[src/rtl/prog_seq_pkg.sv]
// rtl/prog_seq_pkg.sv - shared types and instruction field positions for the program sequencer.
// PROG_SEQ_STACK_EN selects the default for the hardware return stack.
package prog_seq_pkg;

  typedef enum logic [1:0] {
    OP_JMP  = 2'b00,
    OP_CALL = 2'b01,
    OP_RET  = 2'b10,
    OP_NOP  = 2'b11
  } op_e;

  typedef enum logic [1:0] {
    PG_CUR     = 2'b00,
    PG_ZERO    = 2'b01,
    PG_PCH     = 2'b10,
    PG_CUR_ALT = 2'b11
  } pagesel_e;

  typedef enum logic [1:0] {
    CC_ALWAYS = 2'b00,
    CC_Z      = 2'b01,
    CC_C      = 2'b10,
    CC_N      = 2'b11
  } cond_e;

  localparam logic [2:0] BR_CLASS = 3'b111;
  localparam int PSW_Z = 0;
  localparam int PSW_C = 1;
  localparam int PSW_N = 7;

`ifdef PROG_SEQ_STACK_EN
  localparam bit STACK_EN_DEFAULT = 1'b1;
`else
  localparam bit STACK_EN_DEFAULT = 1'b0;
`endif

  // Field LSB positions, counted down from the instruction MSB.
  function automatic int cls_lsb(input int instr_w);
    return instr_w - 3;
  endfunction

  function automatic int op_lsb(input int instr_w);
    return instr_w - 5;
  endfunction

  function automatic int page_lsb(input int instr_w);
    return instr_w - 7;
  endfunction

  function automatic int cond_lsb(input int instr_w);
    return instr_w - 9;
  endfunction

endpackage

[src/rtl/prog_seq_dec.sv]
// rtl/prog_seq_dec.sv - combinational branch-class decoder and condition evaluation.
module prog_seq_dec
  import prog_seq_pkg::*;
#(
  parameter int INSTR_W    = 16,
  parameter int PAGE_OFS_W = 7
) (
  input  logic [INSTR_W-1:0]    instr,
  input  logic [7:0]            psw,
  output logic                  is_br,
  output op_e                   op,
  output pagesel_e              pagesel,
  output logic                  taken,
  output logic [PAGE_OFS_W-1:0] offset
);

  localparam int CLS_LSB  = cls_lsb(INSTR_W);
  localparam int OP_LSB   = op_lsb(INSTR_W);
  localparam int PAGE_LSB = page_lsb(INSTR_W);
  localparam int COND_LSB = cond_lsb(INSTR_W);

  cond_e cond;
  logic  cond_ok;

  always_comb begin
    is_br   = (instr[CLS_LSB +: 3] == BR_CLASS);
    op      = op_e'(instr[OP_LSB +: 2]);
    pagesel = pagesel_e'(instr[PAGE_LSB +: 2]);
    cond    = cond_e'(instr[COND_LSB +: 2]);
    offset  = instr[PAGE_OFS_W-1:0];
    cond_ok = 1'b1;
    case (cond)
      CC_Z:    cond_ok = psw[PSW_Z];
      CC_C:    cond_ok = psw[PSW_C];
      CC_N:    cond_ok = psw[PSW_N];
      default: cond_ok = 1'b1;
    endcase
    // NOP is a branch-class word that never redirects the PC.
    taken = is_br && cond_ok && (op != OP_NOP);
  end

  logic unused_psw;
  assign unused_psw = ^psw[6:2];

endmodule

[src/rtl/prog_seq.sv]
// rtl/prog_seq.sv - program sequencer: PC, paged branches, CALL/RET return stack, HOLD stall.
// Return stack present when PROG_SEQ_STACK_EN is defined (STACK_EN parameter default).
module prog_seq
  import prog_seq_pkg::*;
#(
  parameter int PC_W        = 15,
  parameter int PAGE_OFS_W  = 7,
  parameter int INSTR_W     = 16,
  parameter int STACK_DEPTH = 4,
  parameter bit STACK_EN    = STACK_EN_DEFAULT,
  localparam int PAGE_W     = PC_W - PAGE_OFS_W,
  localparam int SP_W       = $clog2(STACK_DEPTH) + 1
) (
  input  logic               CLK,
  input  logic               nRESET,
  input  logic               HOLD,
  input  logic [7:0]         PSW,
  input  logic [PAGE_W-1:0]  PCH,
  output logic [PC_W-1:0]    IMEM_ADDR,
  input  logic [INSTR_W-1:0] IMEM_DATA,
  output logic [INSTR_W-1:0] INSTR,
  output logic [SP_W-1:0]    SP,
  output logic               STACK_OVF,
  output logic               STACK_UNF
);

  localparam logic [PC_W-1:0] PC_ONE = PC_W'(1);

  logic                  is_br;
  op_e                   op;
  pagesel_e              pagesel;
  logic                  taken;
  logic [PAGE_OFS_W-1:0] offset;

  logic [PC_W-1:0]   pc, pc_inc, pc_next, target, top_addr;
  logic [PAGE_W-1:0] page;
  logic              do_jmp, do_call, do_ret, ret_ok;

  prog_seq_dec #(
    .INSTR_W   (INSTR_W),
    .PAGE_OFS_W(PAGE_OFS_W)
  ) u_dec (
    .instr  (IMEM_DATA),
    .psw    (PSW),
    .is_br  (is_br),
    .op     (op),
    .pagesel(pagesel),
    .taken  (taken),
    .offset (offset)
  );

  assign IMEM_ADDR = pc;
  assign INSTR     = IMEM_DATA;

  always_comb begin
    pc_inc  = pc + PC_ONE;
    do_jmp  = is_br && taken && (op == OP_JMP);
    do_call = is_br && taken && (op == OP_CALL);
    do_ret  = is_br && taken && (op == OP_RET);
    case (pagesel)
      PG_ZERO: page = '0;
      PG_PCH:  page = PCH;
      default: page = pc[PC_W-1:PAGE_OFS_W];
    endcase
    target = {page, offset};
    // Without a stack ret_ok stays 0, so CALL degrades to JMP and RET to PC+1.
    pc_next = pc_inc;
    if (do_jmp || do_call) begin
      pc_next = target;
    end else if (do_ret && ret_ok) begin
      pc_next = top_addr;
    end
  end

  always_ff @(posedge CLK) begin
    if (!nRESET) begin
      pc <= '0;
    end else if (!HOLD) begin
      pc <= pc_next;
    end
  end

  if (STACK_EN) begin : g_stack
    localparam int PTR_W = $clog2(STACK_DEPTH);
    localparam logic [PTR_W-1:0] PTR_ONE = PTR_W'(1);
    localparam logic [SP_W-1:0]  SP_ONE  = SP_W'(1);
    localparam logic [SP_W-1:0]  SP_FULL = SP_W'(STACK_DEPTH);

    logic [PC_W-1:0]  mem [STACK_DEPTH];
    logic [PTR_W-1:0] wr_ptr;
    logic [SP_W-1:0]  sp_q;
    logic             ovf_q, unf_q;

    assign ret_ok    = (sp_q != '0);
    assign top_addr  = mem[wr_ptr - PTR_ONE];
    assign SP        = sp_q;
    assign STACK_OVF = ovf_q;
    assign STACK_UNF = unf_q;

    // wr_ptr always points at the oldest slot once full, so a push overwrites it.
    always_ff @(posedge CLK) begin
      if (nRESET && !HOLD && do_call) begin
        mem[wr_ptr] <= pc_inc;
      end
    end

    always_ff @(posedge CLK) begin
      if (!nRESET) begin
        wr_ptr <= '0;
        sp_q   <= '0;
        ovf_q  <= 1'b0;
        unf_q  <= 1'b0;
      end else if (!HOLD) begin
        if (do_call) begin
          wr_ptr <= wr_ptr + PTR_ONE;
          if (sp_q == SP_FULL) begin
            ovf_q <= 1'b1;
          end else begin
            sp_q <= sp_q + SP_ONE;
          end
        end else if (do_ret) begin
          if (ret_ok) begin
            wr_ptr <= wr_ptr - PTR_ONE;
            sp_q   <= sp_q - SP_ONE;
          end else begin
            unf_q <= 1'b1;
          end
        end
      end
    end
  end else begin : g_no_stack
    assign ret_ok    = 1'b0;
    assign top_addr  = '0;
    assign SP        = '0;
    assign STACK_OVF = 1'b0;
    assign STACK_UNF = 1'b0;
  end

endmodule

[config.mk]
export PLATFORM = ihp-sg13g2
export DESIGN_NAME = prog_seq
export DESIGN_NICKNAME = d
export VERILOG_FILES = /design/src/rtl/prog_seq_pkg.sv /design/src/rtl/prog_seq_dec.sv /design/src/rtl/prog_seq.sv
export SDC_FILE = /design/constraint.sdc
export NUM_CORES = 1
export LEC_CHECK = 0
export BUFFER_PORTS_ARGS = -buffer_cell sg13g2_buf_4
export CORE_UTILIZATION = 45
export CTS_BUF_LIST = sg13g2_buf_16
export DETAILED_ROUTE_END_ITERATION = 6
export PLACE_DENSITY = 0.77
export SLEW_MARGIN = 20
export SYNTH_ARGS = -nofsm -noshare
export SYNTH_HDL_FRONTEND = slang
export SYNTH_HIERARCHICAL = 1
export SYNTH_SLANG_ARGS = --single-unit
[constraint.sdc]
create_clock -name CLK -period 4.1 [get_ports CLK]
set_input_delay 0.615 -clock CLK [delete_from_list [all_inputs] [get_ports CLK]]
set_output_delay 0.615 -clock CLK [all_outputs]
set_load 0.02 [all_outputs]
**After elaboration in Yosys (flattened, before gate mapping)**

Index checks and enable logic that the tools add are counted.

- Output and inout bits: 36
- Register bits after elaboration: 15
- Logic and storage cells: 24

- $add $sub $neg: 1
- Reductions and logical operators: 8
- Equal/unequal tests: 9
- Muxes and demuxes: 3
- Bitwise operators: 1

Operator list:

| kind | number |
|---|---|
| one-hot mux 8 bit (2 select lines) | 1 |
| adder 15 x 1 -> 15 bit (second input constant) | 1 |
| two-way mux 15 bit | 1 |
| equality test 2 x 1 -> 1 bit (second input constant) | 3 |
| equality test 2 bit (second input constant) | 3 |
| logical AND 1 bit | 5 |
| equality test 3 bit (second input constant) | 1 |
| != test 3 x 1 -> 1 bit (second input constant) | 1 |
| one-hot mux 1 bit (3 select lines) | 1 |
| logical NOT 2 bit | 1 |
| != test 2 bit (second input constant) | 1 |
| AND reduction 2 bit | 1 |
| logical OR 1 bit | 1 |
| NOT 1 bit | 1 |

**Logic depth before layout (Yosys ltp)**

Gate-level depths: netlist of run 1.

- Depth after elaboration: 9
- Depth in mapped cells: 9

**Modules after synthesis**

Netlist of run 1, hierarchy kept.

Modules (own cells, without submodules):

| module | area an instance (sq um) | instances | cells each | seq. area each (sq um) |
|---|---|---|---|---|
| prog_seq | 2086.3 | 1 | 162 | 734.8 |
| prog_seq_dec | 143.3 | 1 | 17 | 0.0 |

**Worst setup path after synthesis of run 1**

No wires, ideal clock.

- Kind: input-to-reg
- From: input port IMEM_DATA[15]
- To: register pc[8] (netlist: IMEM_ADDR[8])
- Buffers on the path: 1
- Stages: 9
- Data arrival time: 1586 ps
- Setup slack: 2391 ps
- Cells stage by stage: and3_1 -> o21ai_1 -> a221oi_1 -> nand3b_1 -> buf_4 -> o21ai_1 -> or2_2 -> a21o_1 -> o21ai_1

- Longest elaborated chain between the ends: 8

Ends and longest elaborated chain:

| element | RTL line | text |
|---|---|---|
| from (decl) | prog_seq.sv:20 | `input logic [INSTR_W-1:0] IMEM_DATA,` |
| equality test 3 bit (*) | prog_seq_dec.sv:26 | `is_br = (instr[CLS_LSB +: 3] == BR_CLASS);` |
| logical AND 1 bit (*) (2 in series) | prog_seq_dec.sv:39 | `taken = is_br && cond_ok && (op != OP_NOP);` |
| net taken | prog_seq.sv:32 | `logic taken;` |
| logical AND 1 bit (*) | n/a |  |
| logical AND 1 bit, on equally long branches | prog_seq.sv:57, prog_seq.sv:58 |  |
| logical OR 1 bit (*) | prog_seq.sv:68 | `if (do_jmp \|\| do_call) begin` |
| != test 3 x 1 -> 1 bit (no line) | n/a |  |
| AND reduction 2 bit (no line) | n/a |  |
| to (signal assigned) | prog_seq.sv:79 | `pc <= pc_next;` |
| to (decl) | prog_seq.sv:35 | `logic [PC_W-1:0] pc, pc_inc, pc_next, target, top_addr;` |

The timed path passes the listed nets; every way through them passes the cells marked *.
A chain may end at the register's enable or synchronous reset.

**Worst setup path after layout of run 1**

- From: input port IMEM_DATA[15]
- To: register pc[10] (netlist: IMEM_ADDR[10])

- Longest elaborated chain between the ends: 8

Ends and longest elaborated chain:

| element | RTL line | text |
|---|---|---|
| equality test 3 bit (*) | prog_seq_dec.sv:26 |  |
| net is_br | prog_seq.sv:29 | `logic is_br;` |
| logical AND 1 bit (*) (2 in series) | prog_seq_dec.sv:39 |  |
| net taken | prog_seq.sv:32 |  |
| logical AND 1 bit (*) | n/a |  |
| logical AND 1 bit, on equally long branches | prog_seq.sv:57, prog_seq.sv:58 |  |
| logical OR 1 bit (*) | prog_seq.sv:68 |  |
| != test 3 x 1 -> 1 bit (no line) | n/a |  |
| AND reduction 2 bit (no line) | n/a |  |

Marks and branches as above.

==> metrics.log, run 1 <==
INFO  metric timing.rr.end = IMEM_ADDR[12]$_SDFFE_PN0P_
INFO  metric routed_via_density = 5.48
INFO  metric global_route.usage.total = 6.91%
INFO  metric vias_in_the_first_global_route = 1,242
INFO  metric critical_path.slowest_cell = nand3b_1
INFO  metric grt_first_pass_wirelength = 8.24 mm
INFO  metric tritoncts = built
INFO  metric routed-wl-metal4 = 134 um
INFO  metric timing.critical_path.required = 4.11 ns
INFO  metric worstSetupPathType = in -> reg
INFO  metric fmax = 483 MHz
INFO  metric drt-pass1-iter-count = 4
INFO  metric initial_antenna_violation_count = 0
INFO  metric postRouteAntennaNets = 0
INFO  metric total_leakage_power = 121 nW
INFO  metric synth.cell_area = 2220 um^2
INFO  metric syn2layout_area_growth = 44.9%
INFO  metric multi_input_area = 1130 um^2
INFO  metric floorplan.initialDensity = 46.9%
INFO  metric cts.hold.buffers_added = 0
INFO  metric drv_fanout = 0
INFO  metric critical_path.max_fanout = 7
INFO  metric critical_path.startpoint_type = input pin
INFO  metric core = 4740 um^2
INFO  metric setup.worst_path.start = IMEM_DATA[15]
INFO  metric cp_slowest_stage_delay = 0.33 ns
INFO  metric stdcell_area = 3220 um^2
INFO  metric worstPathCellList = buf_4, and3_1, o21ai_1, a221oi_1, nand3b_1, buf_1, buf_1, nor2_1, nor2_1, a21o_1, a21oi_1
INFO  metric worst_reg2reg_path_length_in_cells = 6
INFO  metric largest_reg_flops = 15
INFO  metric insertedDiodeCount = 0
INFO  metric setup_repair_after_global_routing_missed_its_margin = no
INFO  metric cts.repair_timing.setup_buffer_count = 0
INFO  metric post_cts_resize_count = 0
INFO  metric ctsLongestPathBuffers = 2
INFO  metric cts_made_buffers = 5
INFO  metric clkTransAtPathRegs = 0.02 ns
INFO  metric place_congestion = 0.519
INFO  metric die_width = 105 um
INFO  metric timing.final.crit_period = 2.07 ns
INFO  metric finalWorstSetupSlack = 2.03 ns
INFO  metric drt_drc_violations_left = 0
INFO  metric finalSetupViolCount = 0
INFO  metric fillers = 241
INFO  metric run_status = completed
INFO  metric worst-endpoint-arrival = 2.08 ns
INFO  metric drtIter0Drc = 95
INFO  metric max-vdd-ir-drop = 1230 uV
INFO  metric internal-power = 406 uW
INFO  metric reg2reg_setup_slack = 2.86 ns
INFO  metric drive_above_1_share = 29.0%
INFO  metric power.sequential.fraction = 41.6%
INFO  metric syn-instance-count = 178
INFO  metric finalMaxSlewViolations = 0
INFO  metric power.switching = 81.6 uW
INFO  metric metal3_routed_wirelength = 2.07 mm
INFO  metric period_utilization_post_route = 50.5%
INFO  metric critical_path.reg2reg.startpoint = IMEM_ADDR[0]$_SDFFE_PN0N_
INFO  metric clock_tree.htree_level_count = 2
INFO  metric worst_slew_margin_rel = 86.6%
INFO  metric num_vias = 1,265
INFO  metric final_util = 68.0%
INFO  metric dpl_worst_slack = 1.90 ns
INFO  metric worst_pin_slew = 0.335 ns
INFO  metric die-area = 11,100 um^2
INFO  metric power.combinational.fraction = 10.5%
INFO  metric hold_removal_path_class = reg -> reg
INFO  metric hold_viol_final = 0
INFO  metric ioPinCount = 71
INFO  metric port-buffer-count = 60
INFO  metric well_tap_count = 0
INFO  metric placedInstanceArea = 2990 um^2
INFO  metric routed_wirelength = 5.23 mm
INFO  metric detail_route.wl_per_cell = 22.7 um
INFO  metric clock_power_share = 47.9%
INFO  metric global_route.overflow_total = 0
INFO  metric floorplan.die.height = 105 um
INFO  metric avgSynthCellArea = 12.5 um^2
INFO  metric final.setup_skew = 0.00152 ns
INFO  metric p_sw_share = 16.7%
INFO  metric final_nets = 267
INFO  metric place.detailed.hpwl = 4.29 mm
INFO  metric sequential_cell_area = 735 um^2
INFO  metric worstSkewPairLatency = 0.13 ns
INFO  metric clkSinkCount = 15
INFO  metric critPathCaptureType = flip-flop
INFO  metric fin_setup_tns = 0 ns
INFO  metric wl_metal2 = 3.02 mm
INFO  metric whs_endpoint = IMEM_ADDR[7]$_SDFFE_PN0P_
INFO  metric ctsRootBufferMaster = buf_16
INFO  metric min_path_cells = 2
INFO  metric max-cap-violations = 0
INFO  metric grt_start_max_net_pins = 9
INFO  metric core.rowCount = 18
INFO  metric power_density = 151 nW/um^2
INFO  metric hold_path_startpoint = IMEM_ADDR[7]$_SDFFE_PN0P_
INFO  metric yosys_warnings = 4
## placed cells by master (no fill, tap or decap), drive strengths merged, types with 2 or more instances in the layout
cell / count
nand4: 2
nor2: 12
a21o: 14
inv: 10
nand3: 6
a22oi: 6
nand2b: 4
nand2: 13
and3: 2
buf: 73
nor4: 3
o21ai: 20
a21oi: 11
and4: 2
mux2: 2
tielo: 5
nor3: 2
tiehi: 15
nand3b: 4
and2: 4
dfrbpq: 15
## layout make-up
class                      count  share of cell area [%]
timing repair buffer          68                    28.8
multi-input combinational    113                    35.1
tie                           20                    4.51
inverter                       9                    1.52
sequential                    15                    22.8
clock buffer                   5                    7.04
clock inverter                 1                   0.169
## how the worst max path moves through the flow
stage / to / cells after the start
floorplan: IMEM_ADDR[8]$_SDFFE_PN0P_ / 9
global placement: IMEM_ADDR[8]$_SDFFE_PN0P_ / 9
detailed placement: IMEM_ADDR[8]$_SDFFE_PN0P_ / 9
CTS: IMEM_ADDR[11]$_SDFFE_PN0P_ / 11
global route: IMEM_ADDR[8]$_SDFFE_PN0P_ / 9
finish: IMEM_ADDR[10]$_SDFFE_PN0P_ / 11
## per-stage QoR
stage               cells  hold WS [ns]  power [mW]
global placement      225         0.319       0.254
global route          231         0.351       0.503
finish                231         0.330       0.488
floorplan             196         0.344       0.229
CTS                   231         0.336       0.492
detailed placement    225         0.331       0.255
## metal layers
layer / vias up / share of wire, % / global-route usage [%]
Metal4: 0 / 2.6 / 0
Metal3: 24 / 40 / 9.88
Metal5: - / 0 / 0
Metal1: 684 / - / -
Metal2: 557 / 58 / 18.9
## power groups by stage
stage               clock [mW]  sequential (mW)  combinational (mW)
finish                   0.234            0.203              0.0510
global route             0.245            0.203              0.0549
CTS                      0.238            0.203              0.0512
detailed placement           0            0.204              0.0510
global placement             0            0.204              0.0503
floorplan                    0            0.205              0.0244
## critical path: cells and delay by family
family / cells / cell delay (ns)
compound gates: 4 / 0.38
buf+inv: 3 / 0.43
simple gates: 4 / 0.65
No activity file was read; power rests on OpenSTA's default activity.
==> run 2, diff against run 1 <==
--- a/config.mk
+++ b/config.mk
@@ -6,7 +6,7 @@
 export NUM_CORES = 1
 export LEC_CHECK = 0
 export BUFFER_PORTS_ARGS = -buffer_cell sg13g2_buf_4
-export CORE_UTILIZATION = 45
+export CORE_UTILIZATION = 43
 export CTS_BUF_LIST = sg13g2_buf_16
 export DETAILED_ROUTE_END_ITERATION = 6
 export PLACE_DENSITY = 0.77
==> constraint.sdc (replaced) <==
create_clock -name CLK -period 1.8 [get_ports CLK]
set_input_delay 0.27 -clock CLK [delete_from_list [all_inputs] [get_ports CLK]]
set_output_delay 0.27 -clock CLK [all_outputs]
set_load 0.02 [all_outputs]
==> run 2 against run 1 <==
Net effect: total power grew 130%; count of clock-buffer cells in the layout is the same; clock power grew 130%; global-route usage grew 0.27 points; first-iteration DRC count grew 3.2%; critical path depth shrank 1; sequential share of layout area shrank 0.15 points; clock skew grew 0.0012 ns; worst setup slack lost 1.7 ns; hold slack lost 0.013 ns; non-clock buffer count grew 3; flip-flop and latch count is the same; highest routed layer unchanged.
==> metrics.log, run 2 (synthesis gave the netlist of run 1 again) <==
INFO  metric drt_drc_violations_left = 0 (unchanged)
INFO  metric grt-busiest-layer = Metal2
INFO  metric fmax = 691 MHz
INFO  metric drive_above_1_share = 28.6% (-0.37 points)
INFO  metric insertedDiodeCount = 0 (unchanged)
INFO  metric ioPinCount = 71 (unchanged)
INFO  metric total_leakage_power = 129 nW (+6.1%)
INFO  metric port-buffer-count = 60 (unchanged)
INFO  metric worstSkewPairLatency = 0.13 ns (about the same)
INFO  metric clkSinkCount = 15 (unchanged)
INFO  metric max-cap-violations = 0 (unchanged)
INFO  metric well_tap_count = 0 (unchanged)
INFO  metric routed_via_density = 5.57 (+1.8%)
INFO  metric drt-pass1-iter-count = 4 (unchanged)
INFO  metric routed_wirelength = 5.55 mm (+6.1%)
INFO  metric tritoncts = built
INFO  metric worst_pin_slew = 0.284 ns (-0.0513 ns)
INFO  metric final_cell_mix = buf_4, o21ai_1, dfrbpq_1, tiehi, a21o_1
INFO  metric floorplan.die.height = 107 um (+1.5%)
INFO  metric multi_input_area = 1130 um^2 (unchanged)
INFO  metric fin_setup_tns = 0 ns (unchanged)
INFO  metric critPathCaptureType = flip-flop
INFO  metric detail_route.wl_per_cell = 23.7 um (+4.8%)
INFO  metric ctsLongestPathBuffers = 2 (unchanged)
INFO  metric worst_slew_margin_rel = 88.7% (+2.0 points)
INFO  metric stdcell_area = 3240 um^2 (+0.68%)
INFO  metric sequential_cell_area = 735 um^2 (unchanged)
INFO  metric placedInstanceArea = 3010 um^2 (+0.73%)
INFO  metric max-vdd-ir-drop = 3700 uV (+200%)
INFO  metric clock_tree.htree_level_count = 2 (unchanged)
INFO  metric worst_hold_slack = 0.317 ns (-0.0132 ns)
INFO  metric cts.hold.buffers_added = 0 (unchanged)
INFO  metric hold_removal_path_class = reg -> reg
INFO  metric final_common_cell = buf_4
INFO  metric post_cts_resize_count = 0 (unchanged)
INFO  metric worst-endpoint-arrival = 1.45 ns (-0.63 ns)
INFO  metric cts.repair_timing.setup_buffer_count = 0 (unchanged)
INFO  metric finalWorstSetupSlack = 0.352 ns (-1.68 ns)
INFO  metric reg2reg_setup_slack = 0.50 ns (-2.36 ns)
INFO  metric post_layout_nonfiller_instances = 234 (+1.3%)
INFO  metric die_width = 107 um (+1.5%)
INFO  metric global_route.usage.metal4 = 0% (unchanged)
INFO  metric grt_start_max_net_pins = 9 (unchanged)
INFO  metric power.total = 1.11 mW (+130%)
INFO  metric largest_reg_flops = 15 (unchanged)
INFO  metric global_route.usage.total = 7.18% (+0.27 points)
INFO  metric num_vias = 1,304 (+3.1%)
INFO  metric period_utilization_post_route = 80.4%
INFO  metric power_density = 343 nW/um^2 (+130%)
INFO  metric vias_in_the_first_global_route = 1,321 (+6.4%)
INFO  metric critical_path.slowest_cell = nor3_2
INFO  metric run_status = completed
INFO  metric place.detailed.instances = 228 (+1.3%)
INFO  metric hold_viol_final = 0 (unchanged)
INFO  metric critical_path.max_fanout = 7 (unchanged)
INFO  metric drv_fanout = 0 (unchanged)
INFO  metric critical_path.startpoint_type = input pin
INFO  metric finalMaxSlewViolations = 0 (unchanged)
INFO  metric fillers = 253 (+5.0%)
INFO  metric place_congestion = 0.516 (-0.64%)
INFO  metric final_util = 66.6% (-1.4 points)
INFO  metric postRouteAntennaNets = 0 (unchanged)
INFO  metric dpl_worst_slack = 0.207 ns (-1.69 ns)
INFO  metric initial_antenna_violation_count = 0 (unchanged)
INFO  metric core.rowCount = 18 (unchanged)
INFO  metric grtUsagemetal3 = 9.35% (-0.53 points)
INFO  metric core = 4870 um^2 (+2.8%)
INFO  metric timing.critical_path.required = 1.80 ns (-2.31 ns)
INFO  metric place.detailed.hpwl = 4.68 mm (+8.9%)
INFO  metric die-area = 11,400 um^2 (+3.1%)
INFO  metric cp_slowest_stage_delay = 0.24 ns (-0.09 ns)
INFO  metric final_nets = 270 (+1.1%)
INFO  metric timing.final.crit_period = 1.45 ns
INFO  metric grt_util_metal2 = 20.8% (+1.9 points)
INFO  metric final.setup_skew = 0.00268 ns (+0.00116 ns)
INFO  metric global_route.overflow_total = 0 (unchanged)
INFO  metric ctsRootBufferMaster = buf_16
INFO  metric syn2layout_area_growth = 45.9%
INFO  metric worstPathCellList = buf_4, and3_1, o21ai_1, a221oi_1, nand3b_1, nor3_2, buf_1, nand2_1, a21o_1, o21ai_1
INFO  metric finalSetupViolCount = 0 (unchanged)
INFO  metric grt_first_pass_wirelength = 8.96 mm (+8.7%)
INFO  metric floorplan.initialDensity = 45.7% (-1.3 points)
INFO  metric drtIter0Drc = 98 (+3.2%)
INFO  metric cpMostUsedCell = o21ai_1
INFO  metric setup_repair_after_global_routing_missed_its_margin = no
INFO  metric clkTransAtPathRegs = 0.02 ns (about the same)
INFO  metric cts_made_buffers = 5 (unchanged)
INFO  metric worstSetupPathType = in -> reg
==> run 2: path summary, 6_finish.rpt <==
kind	from	to	cells after the start
max	IMEM_DATA[15]	IMEM_ADDR[8]$_SDFFE_PN0P_	10
min	IMEM_ADDR[7]$_SDFFE_PN0P_	IMEM_ADDR[7]$_SDFFE_PN0P_	2
max reg2reg	IMEM_ADDR[4]$_SDFFE_PN0N_	IMEM_ADDR[9]$_SDFFE_PN0P_	6
min reg2reg	IMEM_ADDR[7]$_SDFFE_PN0P_	IMEM_ADDR[7]$_SDFFE_PN0P_	2
==> run 2: area by class of cell <==
| type | count | area share (%) |
|---|---|---|
| Multi-Input combinational cell | 113 | 34.9 |
| Timing Repair Buffer | 71 | 29.3 |
| Sequential cell | 15 | 22.7 |
| Clock buffer | 5 | 6.99 |
| Tie cell | 20 | 4.48 |
| Inverter | 9 | 1.51 |
| Clock inverter | 1 | 0.168 |
==> run 2: report_power, final <==
group	total (mW)	switching [mW]	internal (mW)
combinational	0.118	0.0550	0.0626
sequential	0.463	0.00458	0.458
clock	0.532	0.127	0.405
==> run 2: worst max-delay path, delay by kind of cell <==
kind / cells / cell delay, ns
and+or+nand+nor: 4 / 0.64
AOI/OAI and AO/OA: 4 / 0.32
buffers and inverters: 2 / 0.21
==> run 2: metal layers <==
| metal | wire, um | vias to the layer above | share of wire, % |
|---|---|---|---|
| Metal1 | - | 689 | - |
| Metal2 | 3310 | 577 | 60 |
| Metal3 | 2020 | 38 | 36 |
| Metal4 | 227 | 0 | 4.1 |
| Metal5 | 0 | - | 0 |
==> run 3, diff against run 2 <==
==> constraint.sdc (replaced) <==
create_clock -name CLK -period 1.2 [get_ports CLK]
set_input_delay 0.18 -clock CLK [delete_from_list [all_inputs] [get_ports CLK]]
set_output_delay 0.18 -clock CLK [all_outputs]
set_load 0.02 [all_outputs]
==> run 3 against run 2 <==
Net effect: the run now ends with setup timing unresolved; worst setup slack lost 0.46 ns; sequential power up 49%; clock power increased by 50%; sequential share of layout area down 2.8 points; non-clock buffer count up 30; hold slack got worse by 0.050 ns; via count is 13% higher; flip-flop and latch count unchanged; total power grew 52%.
==> metrics.log, run 3 (synthesis gave the netlist of run 1 again) <==
INFO  metric final_cell_mix = buf_4, buf_1, o21ai_1
INFO  metric dpl_worst_slack = -0.229 ns (-0.436 ns)
INFO  metric tritoncts = built
INFO  metric detail_route.wl_per_cell = 24.2 um (+2.0%)
INFO  metric worstSetupPathType = in -> reg
INFO  metric critical_path.slowest_cell = nand3b_1
INFO  metric worstPathCellList = buf_16, and3_1, o21ai_1, a221oi_1, nand3b_1, buf_2, nor3_2, buf_8, a21o_1, a22oi_1, a21oi_1
INFO  metric worst_pin_slew = 0.220 ns (-0.0639 ns)
INFO  metric global_route.overflow_total = 0 (unchanged)
INFO  metric well_tap_count = 0 (unchanged)
INFO  metric final_nets = 300 (+11%)
INFO  metric total_leakage_power = 112 nW (-13%)
INFO  metric postRouteAntennaNets = 0 (unchanged)
INFO  metric run_status = finished, violations left
INFO  metric place.detailed.hpwl = 4.93 mm (+5.4%)
INFO  metric clkSinkCount = 15 (unchanged)
INFO  metric period_utilization_post_route = 109%
INFO  metric die-area = 11,400 um^2 (unchanged)
INFO  metric setup_repair_after_global_routing_missed_its_margin = yes
INFO  metric worstSkewPairLatency = 0.13 ns (about the same)
INFO  metric core = 4870 um^2 (unchanged)
INFO  metric drv_fanout = 0 (unchanged)
INFO  metric worst_slew_margin_rel = 91.2% (+2.5 points)
INFO  metric final_common_cell = buf_4
INFO  metric finalWorstSetupSlack = -0.113 ns (-0.465 ns)
INFO  metric finalSetupViolCount = 10 (+10)
INFO  metric drive_above_1_share = 34.5% (+5.8 points)
INFO  metric clkTransAtPathRegs = 0.02 ns (about the same)
INFO  metric stdcell_area = 3700 um^2 (+14%)
INFO  metric largest_reg_flops = 15 (unchanged)
INFO  metric drtIter0Drc = 135 (+38%)
INFO  metric routed_wirelength = 6.39 mm (+15%)
INFO  metric critPathCaptureType = flip-flop
INFO  metric hold_removal_path_class = in -> reg
INFO  metric fin_setup_tns = -0.701 ns (-0.701 ns)
INFO  metric cts_made_buffers = 5 (unchanged)
INFO  metric ctsRootBufferMaster = buf_16
INFO  metric initial_antenna_violation_count = 0 (unchanged)
INFO  metric routed_via_density = 5.59 (+0.33%)
INFO  metric hold_viol_final = 0 (unchanged)
INFO  metric max-cap-violations = 0 (unchanged)
INFO  metric placedInstanceArea = 3220 um^2 (+6.8%)
INFO  metric timing.critical_path.required = 1.20 ns (-0.60 ns)
INFO  metric insertedDiodeCount = 0 (unchanged)
INFO  metric dominant_delay_contributor_by_cell_family_on_the_critical_path = compound AO/OA/AOI/OAI gates
INFO  metric cts.hold.buffers_added = 0 (unchanged)
INFO  metric power_density = 458 nW/um^2 (+33%)
INFO  metric drt_drc_violations_left = 0 (unchanged)
INFO  metric finalMaxSlewViolations = 0 (unchanged)
INFO  metric fmax = 762 MHz
INFO  metric post_layout_nonfiller_instances = 264 (+13%)
INFO  metric core.rowCount = 18 (unchanged)
INFO  metric ioPinCount = 71 (unchanged)
INFO  metric critical_path.max_fanout = 6 (-1)
INFO  metric cp.buffers_inverters = 3 (+1)
INFO  metric port-buffer-count = 60 (unchanged)
INFO  metric max-vdd-ir-drop = 4060 uV (+9.7%)
INFO  metric grt_start_max_net_pins = 9 (unchanged)
INFO  metric place_congestion = 0.491 (-4.9%)
INFO  metric critical_path.startpoint_type = input pin
INFO  metric failed_checks = setup timing
INFO  metric place.detailed.instances = 251 (+10%)
INFO  metric vias_in_the_first_global_route = 1,432 (+8.4%)
INFO  metric worst-endpoint-arrival = 1.31 ns (-0.14 ns)
INFO  metric cp_slowest_stage_delay = 0.18 ns (-0.06 ns)
INFO  metric final.setup_skew = 0.00138 ns (-0.00130 ns)
INFO  metric clock_tree.htree_level_count = 2 (unchanged)
INFO  metric num_vias = 1,476 (+13%)
INFO  metric ctsLongestPathBuffers = 2 (unchanged)
INFO  metric floorplan.die.height = 107 um (unchanged)
INFO  metric grt_first_pass_wirelength = 9.60 mm (+7.1%)
INFO  metric die_width = 107 um (unchanged)
INFO  metric floorplan.initialDensity = 45.7% (unchanged)
INFO  metric global_route.usage.total = 7.83% (+0.65 points)
INFO  metric timing.final.crit_period = 1.31 ns
INFO  metric drt-pass1-iter-count = 4 (unchanged)
INFO  metric syn2layout_area_growth = 66.4%
## run 3: final timing paths
| kind | from | end | slack (ns) | cells past startpoint |
|---|---|---|---|---|
| worst max register to register | IMEM_ADDR[0]$_SDFFE_PN0N_ | IMEM_ADDR[12]$_SDFFE_PN0P_ | 0.05 | 6 |
| worst min register to register | IMEM_ADDR[8]$_SDFFE_PN0P_ | IMEM_ADDR[8]$_SDFFE_PN0P_ | 0.34 | 2 |
| worst max-delay path | IMEM_DATA[14] | IMEM_ADDR[14]$_SDFFE_PN0P_ | -0.11 | 11 |
| worst min-delay path | PCH[5] | IMEM_ADDR[12]$_SDFFE_PN0P_ | 0.27 | 3 |
## run 3: metrics by stage
stage | utilization [%] | total power [mW] | hold slack (ns)
floorplan | - | 0.784 | 0.322
global placement | 66.1 | 0.881 | 0.323
detailed placement | 66.1 | 0.884 | 0.330
CTS | 72.7 | 1.70 | 0.263
global route | 76.0 | 1.75 | 0.298
finish | 76.0 | 1.69 | 0.266
## run 3: tightest hold or removal path: cells and delay by family
family | cells | cell delay (ns)
compound gates | 2 | 0.12
buf+inv | 1 | 0.06
## run 3: timing repair
item,CTS,global route
setup buffers,4,7
gates cloned,0,0
pin swaps,9,18
endpoints found under the setup margin,15,15
gates resized for setup,9,22
## run 3: cell type report
cell class	instances	area, um^2
clock buffer	5	227
clock inverter	1	5.44
fill	210	1170
inverter	9	49.0
multi-input combinational	113	1190
sequential	15	735
tie	20	145
timing repair buffer	101	1350
## run 3: layer usage
layer   vias to the layer above  GRT usage [%]  routed length [um]
Metal1                      755              -                   -
Metal2                      672           21.7                3680
Metal3                       49           10.6                2370
Metal4                        0          0.557                 338
Metal5                        -              0                   0
## run 3: power breakdown
group	switching, mW	internal [mW]	total, mW
logic	0.0918	0.112	0.204
registers	0.00442	0.687	0.692
clock network	0.190	0.607	0.797
total	0.286	1.41	1.69
